===== config.mk =====
export PLATFORM = ihp-sg13g2
export DESIGN_NAME = nmcu_out_drain
export DESIGN_NICKNAME = d
export VERILOG_FILES = /design/src/rtl/nmcu_pkg.sv /design/src/rtl/nmcu_drain_fifo.sv /design/src/rtl/nmcu_out_drain.sv
export SDC_FILE = /design/constraint.sdc
export NUM_CORES = 1
export LEC_CHECK = 0
export BUFFER_PORTS_ARGS = -buffer_cell sg13g2_buf_2
export CAP_MARGIN = 25
export CORE_ASPECT_RATIO = 0.75
export CORE_MARGIN = 20
export CORE_UTILIZATION = 34
export CTS_BUF_LIST = sg13g2_buf_8
export DETAILED_ROUTE_END_ITERATION = 8
export PLACE_DENSITY = 0.6
export SKIP_LAST_GASP = 1
export SLEW_MARGIN = 15
export SYNTH_ARGS = -nofsm -noshare
export SYNTH_HDL_FRONTEND = slang
export SYNTH_SLANG_ARGS = --single-unit

===== constraint.sdc =====
create_clock -name clk -period 2.6 [get_ports clk]
set_input_delay 0.52 -clock clk [delete_from_list [all_inputs] [get_ports clk]]
set_output_delay 0.52 -clock clk [all_outputs]
set_load 0.01 [all_outputs]

===== src/rtl/nmcu_pkg.sv =====
// nmcu_pkg: definitions shared by the NMCU control and read-back blocks.
// Holds the drain state encoding, the dimension-field width helper and the
// default bus widths used by both nmcu_ctrl and nmcu_out_drain.
package nmcu_pkg;

    localparam int NMCU_ADDR_WIDTH    = 16;
    localparam int NMCU_DATABUS_WIDTH = 32;
    localparam int NMCU_MAX_INPUT_DIM = 16;

    typedef enum logic [2:0] {
        DRN_IDLE,
        DRN_REQ,
        DRN_READ,
        DRN_GAP,
        DRN_FLUSH,
        DRN_DONE
    } drain_state_t;

    // Width of a row/column count field able to hold 0..max_dim inclusive.
    function automatic int nmcu_dim_w(input int max_dim);
        return $clog2(max_dim) + 1;
    endfunction

endpackage


===== src/rtl/nmcu_drain_fifo.sv =====
// nmcu_drain_fifo: small synchronous first-word-fall-through FIFO.
// The head entry is visible on o_data whenever o_valid is high; o_data is
// forced to zero while empty so the stream bus idles at a known value.
// DEPTH must be a power of two so the pointers wrap naturally.
module nmcu_drain_fifo #(
    parameter int DEPTH = 4,
    parameter int WIDTH = 33
) (
    input  logic                     clk,
    input  logic                     rst,
    input  logic                     i_push,
    input  logic [WIDTH-1:0]         i_data,
    input  logic                     i_pop,
    output logic                     o_valid,
    output logic [WIDTH-1:0]         o_data,
    output logic [$clog2(DEPTH):0]   o_occ
);
    localparam int AW = $clog2(DEPTH);

    logic [WIDTH-1:0]      r_mem [DEPTH];
    logic [AW-1:0]         r_wptr;
    logic [AW-1:0]         r_rptr;
    logic [AW:0]           r_occ;
    logic                  w_pop;

    // A pop on an empty FIFO is dropped rather than corrupting the pointers.
    assign w_pop   = i_pop && (r_occ != '0);
    assign o_valid = (r_occ != '0);
    assign o_data  = o_valid ? r_mem[r_rptr] : '0;
    assign o_occ   = r_occ;

    // Pointer and occupancy bookkeeping; push+pop together keeps occupancy.
    always_ff @(posedge clk) begin
        if (rst) begin
            r_wptr <= '0;
            r_rptr <= '0;
            r_occ  <= '0;
        end else begin
            if (i_push) r_wptr <= r_wptr + 1'b1;
            if (w_pop)  r_rptr <= r_rptr + 1'b1;
            case ({i_push, w_pop})
                2'b10:   r_occ <= r_occ + 1'b1;
                2'b01:   r_occ <= r_occ - 1'b1;
                default: r_occ <= r_occ;
            endcase
        end
    end

    // Storage array; contents need no reset since reads are gated by occupancy.
    always_ff @(posedge clk) begin
        if (i_push) r_mem[r_wptr] <= i_data;
    end

endmodule


===== src/rtl/nmcu_out_drain.sv =====
// nmcu_out_drain: reads the W x H convolution result region back from the
// shared memory after nmcu_ctrl finishes and streams it out row-major with a
// last flag through a small skid FIFO. The memory bus is held only between
// grant and the final read.
// Optional build macro NMCU_DRAIN_RELU_EN: clamp negative words to zero on
// the push path (no extra latency). Undefined: words pass bit-exact.
module nmcu_out_drain
    import nmcu_pkg::*;
#(
    parameter int ADDR_WIDTH    = NMCU_ADDR_WIDTH,
    parameter int DATABUS_WIDTH = NMCU_DATABUS_WIDTH,
    parameter int MAX_INPUT_DIM = NMCU_MAX_INPUT_DIM,
    parameter int FIFO_DEPTH    = 4,
    localparam int DIM_W        = nmcu_dim_w(MAX_INPUT_DIM)
) (
    input  logic                     clk,
    input  logic                     rst,
    input  logic                     start,
    output logic                     done,
    output logic                     busy,
    input  logic [ADDR_WIDTH-1:0]    output_addr,
    input  logic [DIM_W-1:0]         full_output_width,
    input  logic [DIM_W-1:0]         full_output_height,
    output logic                     bus_req,
    input  logic                     bus_gnt,
    output logic                     mem_sel,
    output logic                     mem_w,
    output logic [ADDR_WIDTH-1:0]    address_bus,
    input  logic [DATABUS_WIDTH-1:0] data_bus,
    input  logic                     ready,
    output logic                     m_valid,
    output logic [DATABUS_WIDTH-1:0] m_data,
    output logic                     m_last,
    input  logic                     m_ready
);
    localparam int CW = 2 * DIM_W;
    localparam int OW = $clog2(FIFO_DEPTH) + 1;
    localparam logic [OW-1:0] DEPTH_L = OW'(FIFO_DEPTH);

    drain_state_t            r_state;
    logic [ADDR_WIDTH-1:0]   r_base;
    logic [CW-1:0]           r_count;
    logic [CW-1:0]           r_rd_idx;
    logic                    r_bus_req;
    logic                    r_mem_sel;
    logic                    r_done;

    logic [CW-1:0]           w_count;
    logic [CW-1:0]           w_idx_nxt;
    logic                    w_is_last;
    logic                    w_push;
    logic                    w_pop;
    logic                    w_space;
    logic [DATABUS_WIDTH-1:0] w_push_data;
    logic [DATABUS_WIDTH:0]  w_fifo_q;
    logic                    w_fifo_valid;
    logic [OW-1:0]           w_occ;

    assign w_count   = CW'(full_output_width) * CW'(full_output_height);
    assign w_idx_nxt = r_rd_idx + CW'(1);
    assign w_is_last = (w_idx_nxt == r_count);
    assign w_push    = (r_state == DRN_READ) && r_mem_sel && ready;
    assign w_pop     = w_fifo_valid && m_ready;
    // Room for one more word by the next edge: a pop this cycle frees a slot.
    assign w_space   = (w_occ < DEPTH_L) || w_pop;

`ifdef NMCU_DRAIN_RELU_EN
    assign w_push_data = data_bus[DATABUS_WIDTH-1] ? '0 : data_bus;
`else
    assign w_push_data = data_bus;
`endif

    assign done        = r_done;
    assign busy        = (r_state != DRN_IDLE);
    assign bus_req     = r_bus_req;
    assign mem_sel     = r_mem_sel;
    assign mem_w       = 1'b0;
    assign address_bus = r_mem_sel ? (r_base + ADDR_WIDTH'(r_rd_idx)) : '0;
    assign m_valid     = w_fifo_valid;
    assign m_data      = w_fifo_q[DATABUS_WIDTH-1:0];
    assign m_last      = w_fifo_q[DATABUS_WIDTH];

    // Drain sequencer: bus ownership, one outstanding read, completion pulse.
    always_ff @(posedge clk) begin
        if (rst) begin
            r_state   <= DRN_IDLE;
            r_base    <= '0;
            r_count   <= '0;
            r_rd_idx  <= '0;
            r_bus_req <= 1'b0;
            r_mem_sel <= 1'b0;
            r_done    <= 1'b0;
        end else begin
            case (r_state)
                DRN_IDLE: begin
                    if (start) begin
                        r_base   <= output_addr;
                        r_count  <= w_count;
                        r_rd_idx <= '0;
                        if (w_count == '0) begin
                            r_state <= DRN_DONE;
                        end else begin
                            r_state   <= DRN_REQ;
                            r_bus_req <= 1'b1;
                        end
                    end
                end
                DRN_REQ: begin
                    if (bus_gnt) begin
                        r_state   <= DRN_READ;
                        r_mem_sel <= w_space;
                    end
                end
                DRN_READ: begin
                    if (r_mem_sel) begin
                        if (ready) begin
                            r_mem_sel <= 1'b0;
                            r_rd_idx  <= w_idx_nxt;
                            if (w_is_last) begin
                                r_state   <= DRN_FLUSH;
                                r_bus_req <= 1'b0;
                            end else begin
                                r_state <= DRN_GAP;
                            end
                        end
                    end else if (w_space) begin
                        // FIFO was full; start the read once a slot frees up.
                        r_mem_sel <= 1'b1;
                    end
                end
                DRN_GAP: begin
                    r_state   <= DRN_READ;
                    r_mem_sel <= w_space;
                end
                DRN_FLUSH: begin
                    // Final word is in the FIFO on entry; leave on its handshake.
                    if (w_pop && (w_occ == OW'(1))) begin
                        r_state <= DRN_DONE;
                        r_done  <= 1'b1;
                    end
                end
                DRN_DONE: begin
                    // Arrived from FLUSH with done already raised: finish now.
                    // Arrived from a zero-size start: raise done one cycle later.
                    if (r_done) begin
                        r_done  <= 1'b0;
                        r_state <= DRN_IDLE;
                    end else begin
                        r_done <= 1'b1;
                    end
                end
                default: r_state <= DRN_IDLE;
            endcase
        end
    end

    nmcu_drain_fifo #(
        .DEPTH (FIFO_DEPTH),
        .WIDTH (DATABUS_WIDTH + 1)
    ) u_fifo (
        .clk     (clk),
        .rst     (rst),
        .i_push  (w_push),
        .i_data  ({w_is_last, w_push_data}),
        .i_pop   (w_pop),
        .o_valid (w_fifo_valid),
        .o_data  (w_fifo_q),
        .o_occ   (w_occ)
    );

endmodule


==> results.cfg, run 1 <==
[job]
max_cap_viol_count = 0

[synth]
yosys-top-cells-count = dfrbpq_1 (183), mux2_1 (136), nand2_1 (81)
synth_area_leaders = dfrbpq_1 (48%), mux2_1 (13%), mux4_1 (6.7%)
synth.top_cell.area_share = 0.480
ys_types = 36
avgSynthCellArea_um2 = 19.0
ys_ff_latch = 183
yosysSeqAreaShare = 0.480
syn_area_mm2 = 0.0187
netlist_instances = 983
synth_top_flop_cell = dfrbpq_1
yosysTopAreaCell = dfrbpq_1
synth_most_common_cell = dfrbpq_1
ys_warn_count = 1

[floorplanning]
num_rows = 52
ios = 119
core_area_mm2 = 0.0531
start_util = 0.352
tapCellCount = 0
die_h_um = 243
die_w_um = 311
die_area_mm2 = 0.0755

[worst_setup_path]
worstPathCellList = or2_1 > a221oi_1 > o21ai_1 > a221oi_1 > buf_2 > o21ai_1 > nand3_1 > a221oi_1 > nor3_2 > buf_2 > nor2b_2 > xor2_1 > and2_1 > buf_2
ff2ff_path_depth = 11
crit_cells = 14
crit_fanout = 4
crit_family = compound AO/OA/AOI/OAI gates
crit_slowest_cell = a221oi_1
arrival_ns = 1.99
critical_path_class = reg2out
end_kind = output port
crit_path_start_kind = flop
worstPathRequired_ns = 2.08
cpPeakStageDelay_ns = 0.22
path_buf_inv = 3

[clock_network]
root_buffer = buf_8
cts.sink_count = 183
cts_htree_levels = 5
path_clk_slew_ns = 0.03
insertion_delay_ns = 0.31
numCtsBuffers = 49
clockBufferDepth = 3
cts_tree = done

[timing]
drv_fanout = 1
finalHoldViolations = 0
fin_skew_ns = 0.00594
final-max-slew-violation-count = 0
worst_pin_slew_ns = 0.550
tns_ns = 0
max_clock_freq_ghz = 0.398
layout_min_cycle_time_ns = 2.51
setup-violations-final = 0
rsz0062_at_grt = yes
fin_crit_sh = 0.966
slew_headroom = 0.781

[run_status]
violations = fanout limit
outcome = finished with violations

[global_routing]
grt_pass1_wl_um = 53700
grt_max_degree = 17
grt_pass1_vias = 8068
grt_use_total = 0.0604
grt-ovfl-total = 0
antenna_found_initial = 0

[cells_and_area]
final_nets = 1411
areaGrowthSynthToFinish_pct = 19.2
fillers = 3228
diodes = 0
post_route_cells_drive_above_1_share = 0.140
final_util = 0.419
fin_area_mm2 = 0.0222
stdcell_count = 1354

[power_and_ir_drop]
p_leak_nw = 2040
cellPowerDensity_mw_per_mm2 = 356
irDropWorstVdd_uv = 3790
power_mw = 7.92

[detailed_routing]
detail-route-antenna-nets = 0
initialDrtViolationCount = 268
routed_via_density = 5.57
routedLengthmetal2_um = 18500
drc = 0
wire_per_inst_um = 25.5
wl_metal3_um = 15900
wl_metal4_um = 188
routed-via-count = 7537
finalWirelength_um = 34600
top_layer_used = Metal4
drtPass1Iterations = 4

[place]
placed_cell_area_mm2 = 0.0209
placement.io_buffers = 117
hpwl_um = 26100
place_inst = 1281
gp_congestion = 0.523

[min_path]
min_path_cells = 2
hp-class = reg2reg
cells in the final DEF, fill, tap and decap left out, types with 2 or more instances in the layout:
cell type,n
or3_1,3
a21oi_1,50
a21o_1,8
dfrbpq_1,181
and4_1,5
nor4_1,5
and3_1,2
buf_2,128
nand3b_1,6
nor2b_1,44
nor4_2,2
mux2_1,136
nor3_1,21
inv_1,29
mux4_1,33
xnor2_1,42
buf_8,49
dfrbpq_2,2
or2_1,14
a221oi_1,11
xor2_1,25
a22oi_1,13
nand2_1,81
and2_1,37
nand4_1,8
nand3_1,15
nand2b_1,7
o21ai_1,45
buf_1,89
nand2_2,2
nor2_1,69
tiehi,183
power breakdown:
group | total (mW) | switching [mW] | internal, mW
Sequential | 4.39 | 0.143 | 4.25
Clock | 2.25 | 0.856 | 1.39
Combinational | 1.28 | 0.598 | 0.677
Total | 7.92 | 1.60 | 6.32
worst reg2reg max path, delay by kind of cell (launching register included):
kind / cells / stage delay [ns]
AO/OA/AOI/OAI: 2 / 0.22
XOR/XNOR: 1 / 0.16
buffers and inverters: 2 / 0.35
flip-flops: 1 / 0.23
AND/OR/NAND/NOR: 6 / 1.08
per-layer routing:
metal | up-vias | GRT usage
Metal1 | 4134 | -
Metal2 | 3351 | 0.144
Metal3 | 52 | 0.102
Metal4 | 0 | 0
Metal5 | - | 0
state kept, by name (all words and copies together) (netlist names), named ones only:
name / flops
u_fifo.r_wptr: 2
r_rd_idx: 10
u_fifo.r_rptr: 2
bus_req: 1
r_base: 16
r_state: 3
u_fifo.r_mem: 132
mem_sel: 1
r_count: 10
u_fifo.o_occ: 3
done: 1
cell type report:
type                    count  area (um^2)  share of cell area
clock inverters             9         49.0             0.00220
repair buffers            218         1820              0.0819
clock buffers              49         1160              0.0519
tie cells                 184         1340              0.0600
multi-input cells         690         8800               0.396
inverters                  21          116             0.00522
flip-flops and latches    183         8970               0.403
kinds of logic (layout without fill, tap and decap cells):
kind of cell	Yosys count	in the layout	share of synthesized area
compound gates	128	128	0.0682
buf+inv	108	297	0.0485
mux	169	169	0.199
flops	183	183	0.480
xor+xnor	67	67	0.0521
simple gates	326	326	0.151
other cells	2	184	0.000777
worst paths after layout:
check	from	endpoint	slack, ns
worst max-delay path	r_base[1]	address_bus[11]	0.09
worst min-delay path	u_fifo.r_mem[3][32]	u_fifo.r_mem[3][32]	0.29
worst max register to register	r_rd_idx[2]	bus_req	0.44
worst min register to register	u_fifo.r_mem[3][32]	u_fifo.r_mem[3][32]	0.29
through the flow:
step | hold WS (ns) | setup WS (ns)
after global routing | 0.316 | -0.166
after CTS | 0.297 | -0.00246
after detailed placement | 0.283 | 0.0501
final | 0.292 | 0.0897
after floorplan | 0.262 | 0.406
after global placement | 0.277 | 0.148
what timing repair did:
action,in CTS,in global routing
setup buffers,13,5
setup endpoints to repair,5,9
resized for setup,2,5
pin swaps,6,12
hold endpoints to repair,0,0
hold buffers,0,0
No activity file was read; power rests on OpenSTA's default activity.
==> run 2, diff against run 1 <==
--- a/config.mk
+++ b/config.mk
@@ -5,14 +5,14 @@
 export SDC_FILE = /design/constraint.sdc
 export NUM_CORES = 1
 export LEC_CHECK = 0
-export BUFFER_PORTS_ARGS = -buffer_cell sg13g2_buf_2
 export CAP_MARGIN = 25
 export CORE_ASPECT_RATIO = 0.75
 export CORE_MARGIN = 20
 export CORE_UTILIZATION = 34
 export CTS_BUF_LIST = sg13g2_buf_8
 export DETAILED_ROUTE_END_ITERATION = 8
-export PLACE_DENSITY = 0.6
+export DONT_BUFFER_PORTS = 1
+export PLACE_DENSITY = 0.57
 export SKIP_LAST_GASP = 1
 export SLEW_MARGIN = 15
 export SYNTH_ARGS = -nofsm -noshare
==> run 2 against run 1 <==
Effect of this change: the flow still finishes with violations (fanout limit); design area down 5.5%; core utilization is 2.3 points lower; clock power about the same; first-iteration DRC count down 19%; non-clock buffer count is 151 lower; clock-buffer cell count unchanged; critical endpoint unchanged; die area stayed put; clock skew increased by 0.0062 ns; critical path depth fell by 1; register-to-register slack hardly changed; global-route usage fell by 0.064 points.
==> results.cfg, run 2 (same netlist as run 1, synthesis figures left out) <==
[run_status]
outcome = finished with violations
violations = fanout limit

[floorplanning]
num_rows = 52
die_h_um = 243
core_area_mm2 = 0.0531
ios = 119
die_area_mm2 = 0.0755
start_util = 0.352
tapCellCount = 0
die_w_um = 311

[cells_and_area]
layout_common_cells = tiehi (183), dfrbpq_1 (181), mux2_1 (136)
regMostFlops = u_fifo.r_mem
register_area_mm2 = 0.00897
diodes = 0
final_common_cell = tiehi
fillers = 3254
largest_register_ffs = 132
fin_area_mm2 = 0.0210
top_regs = u_fifo.r_mem: 132 flops, r_base: 16 flops
multiInputGateArea_mm2 = 0.00882
final_nets = 1260
post_route_cells_drive_above_1_share = 0.0698
areaGrowthSynthToFinish_pct = 12.6

[clock_network]
root_buffer = buf_8
numCtsBuffers = 49
clockBufferDepth = 3
path_clk_slew_ns = 0.03
insertion_delay_ns = 0.31
cts_tree = done
ctsHoldBuffers = 0
cts_htree_levels = 5
cts.sink_count = 183

[min_path]
hp-class = in2reg

[worst_setup_path]
crit_family = compound AO/OA/AOI/OAI gates
crit_slowest_cell = a221oi_1
worstPathRequired_ns = 2.08
end_kind = output port
regToRegSetupSlack_ns = 0.45
worstPathCellList = or2_1 > a221oi_1 > o21ai_1 > a221oi_1 > buf_2 > o21ai_1 > nand3_1 > a221oi_1 > nor3_2 > buf_2 > nor2b_2 > xor2_1 > and2_2
critical_path_class = reg2out
crit_fanout = 3
crit_path_start_kind = flop
path_buf_inv = 2
cpPeakStageDelay_ns = 0.22
cpMostUsedCell = a221oi_1
arrival_ns = 1.93

[timing]
drv_fanout = 1
max_clock_freq_ghz = 0.408
setup-violations-final = 0
worst_pin_slew_ns = 0.706
rsz0062_at_grt = yes
finalHoldViolations = 0
holdWs_ns = 0.271
layout_min_cycle_time_ns = 2.45
slew_headroom = 0.718
fin_crit_sh = 0.943
final-max-slew-violation-count = 0
fin_skew_ns = 0.0121

[global_routing]
antenna_found_initial = 0
grt_use_total = 0.0598
grt-ovfl-total = 0
grt_pass1_vias = 7537
grt_max_degree = 52
grt_pass1_wl_um = 52500

[place]
gp_congestion = 0.520
hpwl_um = 25700
placed_cell_area_mm2 = 0.0197
placement.io_buffers = 0

[power_and_ir_drop]
p_switching_mw = 1.54
p_comb_frac = 0.150
power_mw = 7.81
p_leak_nw = 2100
swShare = 0.198
cellPowerDensity_mw_per_mm2 = 372
irDropWorstVdd_uv = 4080
power.share.sequential = 0.563
p_int_mw = 6.26
pwr-share-clk = 0.287

[detailed_routing]
finalWirelength_um = 34000
drtPass1Iterations = 4
detail-route-antenna-nets = 0
routed_via_density = 5.86
initialDrtViolationCount = 216
drc = 0
routed-via-count = 7049
wire_per_inst_um = 28.3

[job]
max_cap_viol_count = 0
==> run 2: cell types whose count changed in the layout (fill, tap and decap cells not counted), moves of 4 or more <==
cell / previous run / this run
buf_4: 1 / 5
buf_2: 128 / 10
and2_2: 1 / 5
and2_1: 37 / 33
buf_1: 89 / 50
==> run 2: stage by stage <==
stage               setup WS, ns  utilization  cells  setup TNS [ns]
floorplan                  0.406            -   1165               0
global placement           0.293        0.371   1135               0
detailed placement         0.179        0.371   1135               0
CTS                       0.0162        0.394   1195               0
global route              -0.134        0.396   1203          -0.753
finish                     0.148        0.396   1203               0
==> run 2: final timing paths <==
| path | startpoint | endpoint | cells after the start |
|---|---|---|---|
| worst max register to register | r_rd_idx[2] | bus_req | 12 |
| worst min-delay path | rst | r_base[13] | 1 |
| worst min register to register | u_fifo.r_mem[3][32] | u_fifo.r_mem[3][32] | 2 |
| worst max-delay path | r_rd_idx[1] | address_bus[11] | 13 |
==> run 2: power groups by stage <==
| stage | sequential (mW) | clock (mW) | combinational [mW] |
|---|---|---|---|
| 2_1_floorplan | 4.37 | 0 | 1.02 |
| 3_3_place_gp | 4.43 | 0 | 1.17 |
| 3_5_place_dp | 4.44 | 0 | 1.18 |
| 4_1_cts | 4.40 | 2.29 | 1.19 |
| 5_1_grt | 4.43 | 2.40 | 1.31 |
| 6_report | 4.40 | 2.24 | 1.17 |
==> run 2: timing repair <==
item	CTS	global route
setup endpoints to repair	4	7
gates resized for setup	1	11
pin swaps	2	10
gates cloned	0	0
setup buffers	2	8
==> run 2: final cells by class <==
| type | instances | share of cell area |
|---|---|---|
| multi-input cells | 690 | 0.420 |
| inverters | 21 | 0.00552 |
| repair buffers | 67 | 0.0273 |
| tie cells | 184 | 0.0635 |
| clock inverters | 9 | 0.00233 |
| clock buffers | 49 | 0.0550 |
| flip-flops and latches | 183 | 0.427 |
==> run 2: metal layers <==
layer,wire [um],GRT usage,up-vias
Metal5,0,0,-
Metal3,15500,0.100,57
Metal2,18300,0.144,3177
Metal4,240,0,0
Metal1,-,-,3815
==> run 3, diff against run 2 <==
--- a/config.mk
+++ b/config.mk
@@ -9,7 +9,7 @@
 export CORE_ASPECT_RATIO = 0.75
 export CORE_MARGIN = 20
 export CORE_UTILIZATION = 34
-export CTS_BUF_LIST = sg13g2_buf_8
+export CTS_BUF_LIST = sg13g2_buf_16
 export DETAILED_ROUTE_END_ITERATION = 8
 export DONT_BUFFER_PORTS = 1
 export PLACE_DENSITY = 0.57
==> run 3 against run 2 <==
Effect of this change: the flow still finishes with violations (fanout limit); clock power is 71% higher; sequential power is essentially flat; first-iteration DRC count up 0.93%; wire length increased by 0.36%; sequential share of layout area down 2.1 points; design area is 5.1% higher; non-clock buffer count stayed put.
==> results.cfg, run 3 (same netlist as run 1, synthesis figures left out) <==
[power_and_ir_drop]
p_leak_nw = 2070
irDropWorstVdd_uv = 7090
cellPowerDensity_mw_per_mm2 = 426

[worst_setup_path]
end_kind = output port
cpPeakStageDelay_ns = 0.23
ff2ff_path_depth = 11
r2r_end = bus_req
crit_slowest_cell = a221oi_1
path_buf_inv = 2
worstPathRequired_ns = 2.08
cpMostUsedCell = a221oi_1
crit_fanout = 4
crit_family = compound AO/OA/AOI/OAI gates
crit_path_start_kind = flop
worstPathCellList = or2_1 > a221oi_1 > o21ai_1 > a221oi_1 > buf_2 > o21ai_1 > nand3_1 > a221oi_1 > nor3_2 > buf_2 > nor2b_2 > xor2_1 > and2_2
r2r_start = r_rd_idx[2]
critical_path_class = reg2out
arrival_ns = 1.92
regToRegSetupSlack_ns = 0.42

[cells_and_area]
final_nets = 1260
post_route_cells_drive_above_1_share = 0.0698
diodes = 0
layout_common_cells = tiehi (183), dfrbpq_1 (181), mux2_1 (136)
stdcell_count = 1203
areaGrowthSynthToFinish_pct = 18.3
final_common_cell = tiehi
top_regs = u_fifo.r_mem: 132 flops, r_base: 16 flops
regMostFlops = u_fifo.r_mem
largest_register_ffs = 132
fillers = 3159

[detailed_routing]
routed_via_density = 5.88
top_layer_used = Metal5
drtPass1Iterations = 4
routed-via-count = 7069
initialDrtViolationCount = 218
wire_per_inst_um = 28.4
finalWirelength_um = 34100
drc = 0
wl_metal3_um = 15500
detail-route-antenna-nets = 0
wl_metal4_um = 167
routedLengthmetal2_um = 18500

[min_path]
min_path_cells = 2
min_from = u_fifo.r_mem[3][32]
hp-class = reg2reg
hold_end = u_fifo.r_mem[3][32]

[floorplanning]
tapCellCount = 0
die_w_um = 311
core_area_mm2 = 0.0531
die_h_um = 243
num_rows = 52
ios = 119
start_util = 0.352
die_area_mm2 = 0.0755

[run_status]
outcome = finished with violations
violations = fanout limit

[clock_network]
root_buffer = buf_16
cts_tree = done
cts.sink_count = 183
clockBufferDepth = 3
path_clk_slew_ns = 0.02
numCtsBuffers = 49
cts_htree_levels = 5
insertion_delay_ns = 0.30

[place]
hpwl_um = 25700
gp_congestion = 0.520
place_inst = 1135
dpl_worst_slack_ns = 0.179
placement.io_buffers = 0

[timing]
fin_crit_sh = 0.939
setup-violations-final = 0
layout_min_cycle_time_ns = 2.44
fin_skew_ns = 0.0114
finalHoldViolations = 0
rsz0062_at_grt = yes
max_clock_freq_ghz = 0.410
worst_pin_slew_ns = 0.705
drv_fanout = 1
slew_headroom = 0.719
final-max-slew-violation-count = 0
worst_slack_ns = 0.159

[job]
max_cap_viol_count = 0

[global_routing]
grt_max_degree = 52
grt_use_total = 0.0601
grt_pass1_vias = 7538
antenna_found_initial = 0
grt-ovfl-total = 0
grt_pass1_wl_um = 52800
==> run 3: per-stage QoR <==
| stage | area, um^2 | hold WS [ns] | setup TNS, ns | total power, mW | util |
|---|---|---|---|---|---|
| finish | 22100 | 0.282 | 0 | 9.40 | 0.416 |
| detailed placement | 19700 | 0.279 | 0 | 5.62 | 0.371 |
| global placement | 19700 | 0.276 | 0 | 5.61 | 0.371 |
| floorplan | 20000 | 0.262 | 0 | 5.39 | - |
| CTS | 22000 | 0.264 | 0 | 9.47 | 0.414 |
| global route | 22100 | 0.248 | -0.779 | 9.74 | 0.416 |
==> run 3: power breakdown <==
part,total (mW),internal [mW],switching (mW)
clock,3.82,2.74,1.08
sequential,4.41,4.26,0.150
combinational,1.17,0.621,0.551
total,9.40,7.62,1.78
==> run 3: area by class of cell <==
class | count | area [um^2] | area share
clock buffer | 49 | 2220 | 0.101
timing repair buffer | 67 | 573 | 0.0260
inverter | 21 | 116 | 0.00526
multi-input combinational | 690 | 8820 | 0.399
clock inverter | 9 | 49.0 | 0.00222
tie | 184 | 1340 | 0.0605
sequential | 183 | 8970 | 0.406
==> run 3: worst min-delay path: stages (launching register included) <==
cell and delay (ns):
dfrbpq_1 0.17, nand2_1 0.04, o21ai_1 0.04
==> run 3: timing repair <==
action                                  4_1_cts  5_1_grt
endpoints found under the setup margin        2        7
endpoints found under the hold margin         0        0
resized for setup                             0       12
hold buffers                                  0        0
setup buffers                                 1        9
pin swaps                                     2        9
==> run 3: how the worst max path moves through the flow <==
stage                                  to                   from  slack (ns)  cells after the start
after floorplan                r_state[2]  full_output_height[2]        0.41                     13
after global placement         r_state[2]   full_output_width[2]        0.29                     11
after detailed placement       r_state[2]   full_output_width[1]        0.18                     11
after CTS                 address_bus[15]              r_base[1]       0.003                     11
after global routing      address_bus[11]              r_base[1]       -0.14                     13
final                     address_bus[11]              r_base[1]        0.16                     13
==> run 3: layer usage <==
metal | up-vias | GRT usage
Metal5 | - | 0
Metal1 | 3827 | -
Metal2 | 3191 | 0.146
Metal3 | 47 | 0.0997
Metal4 | 4 | 0
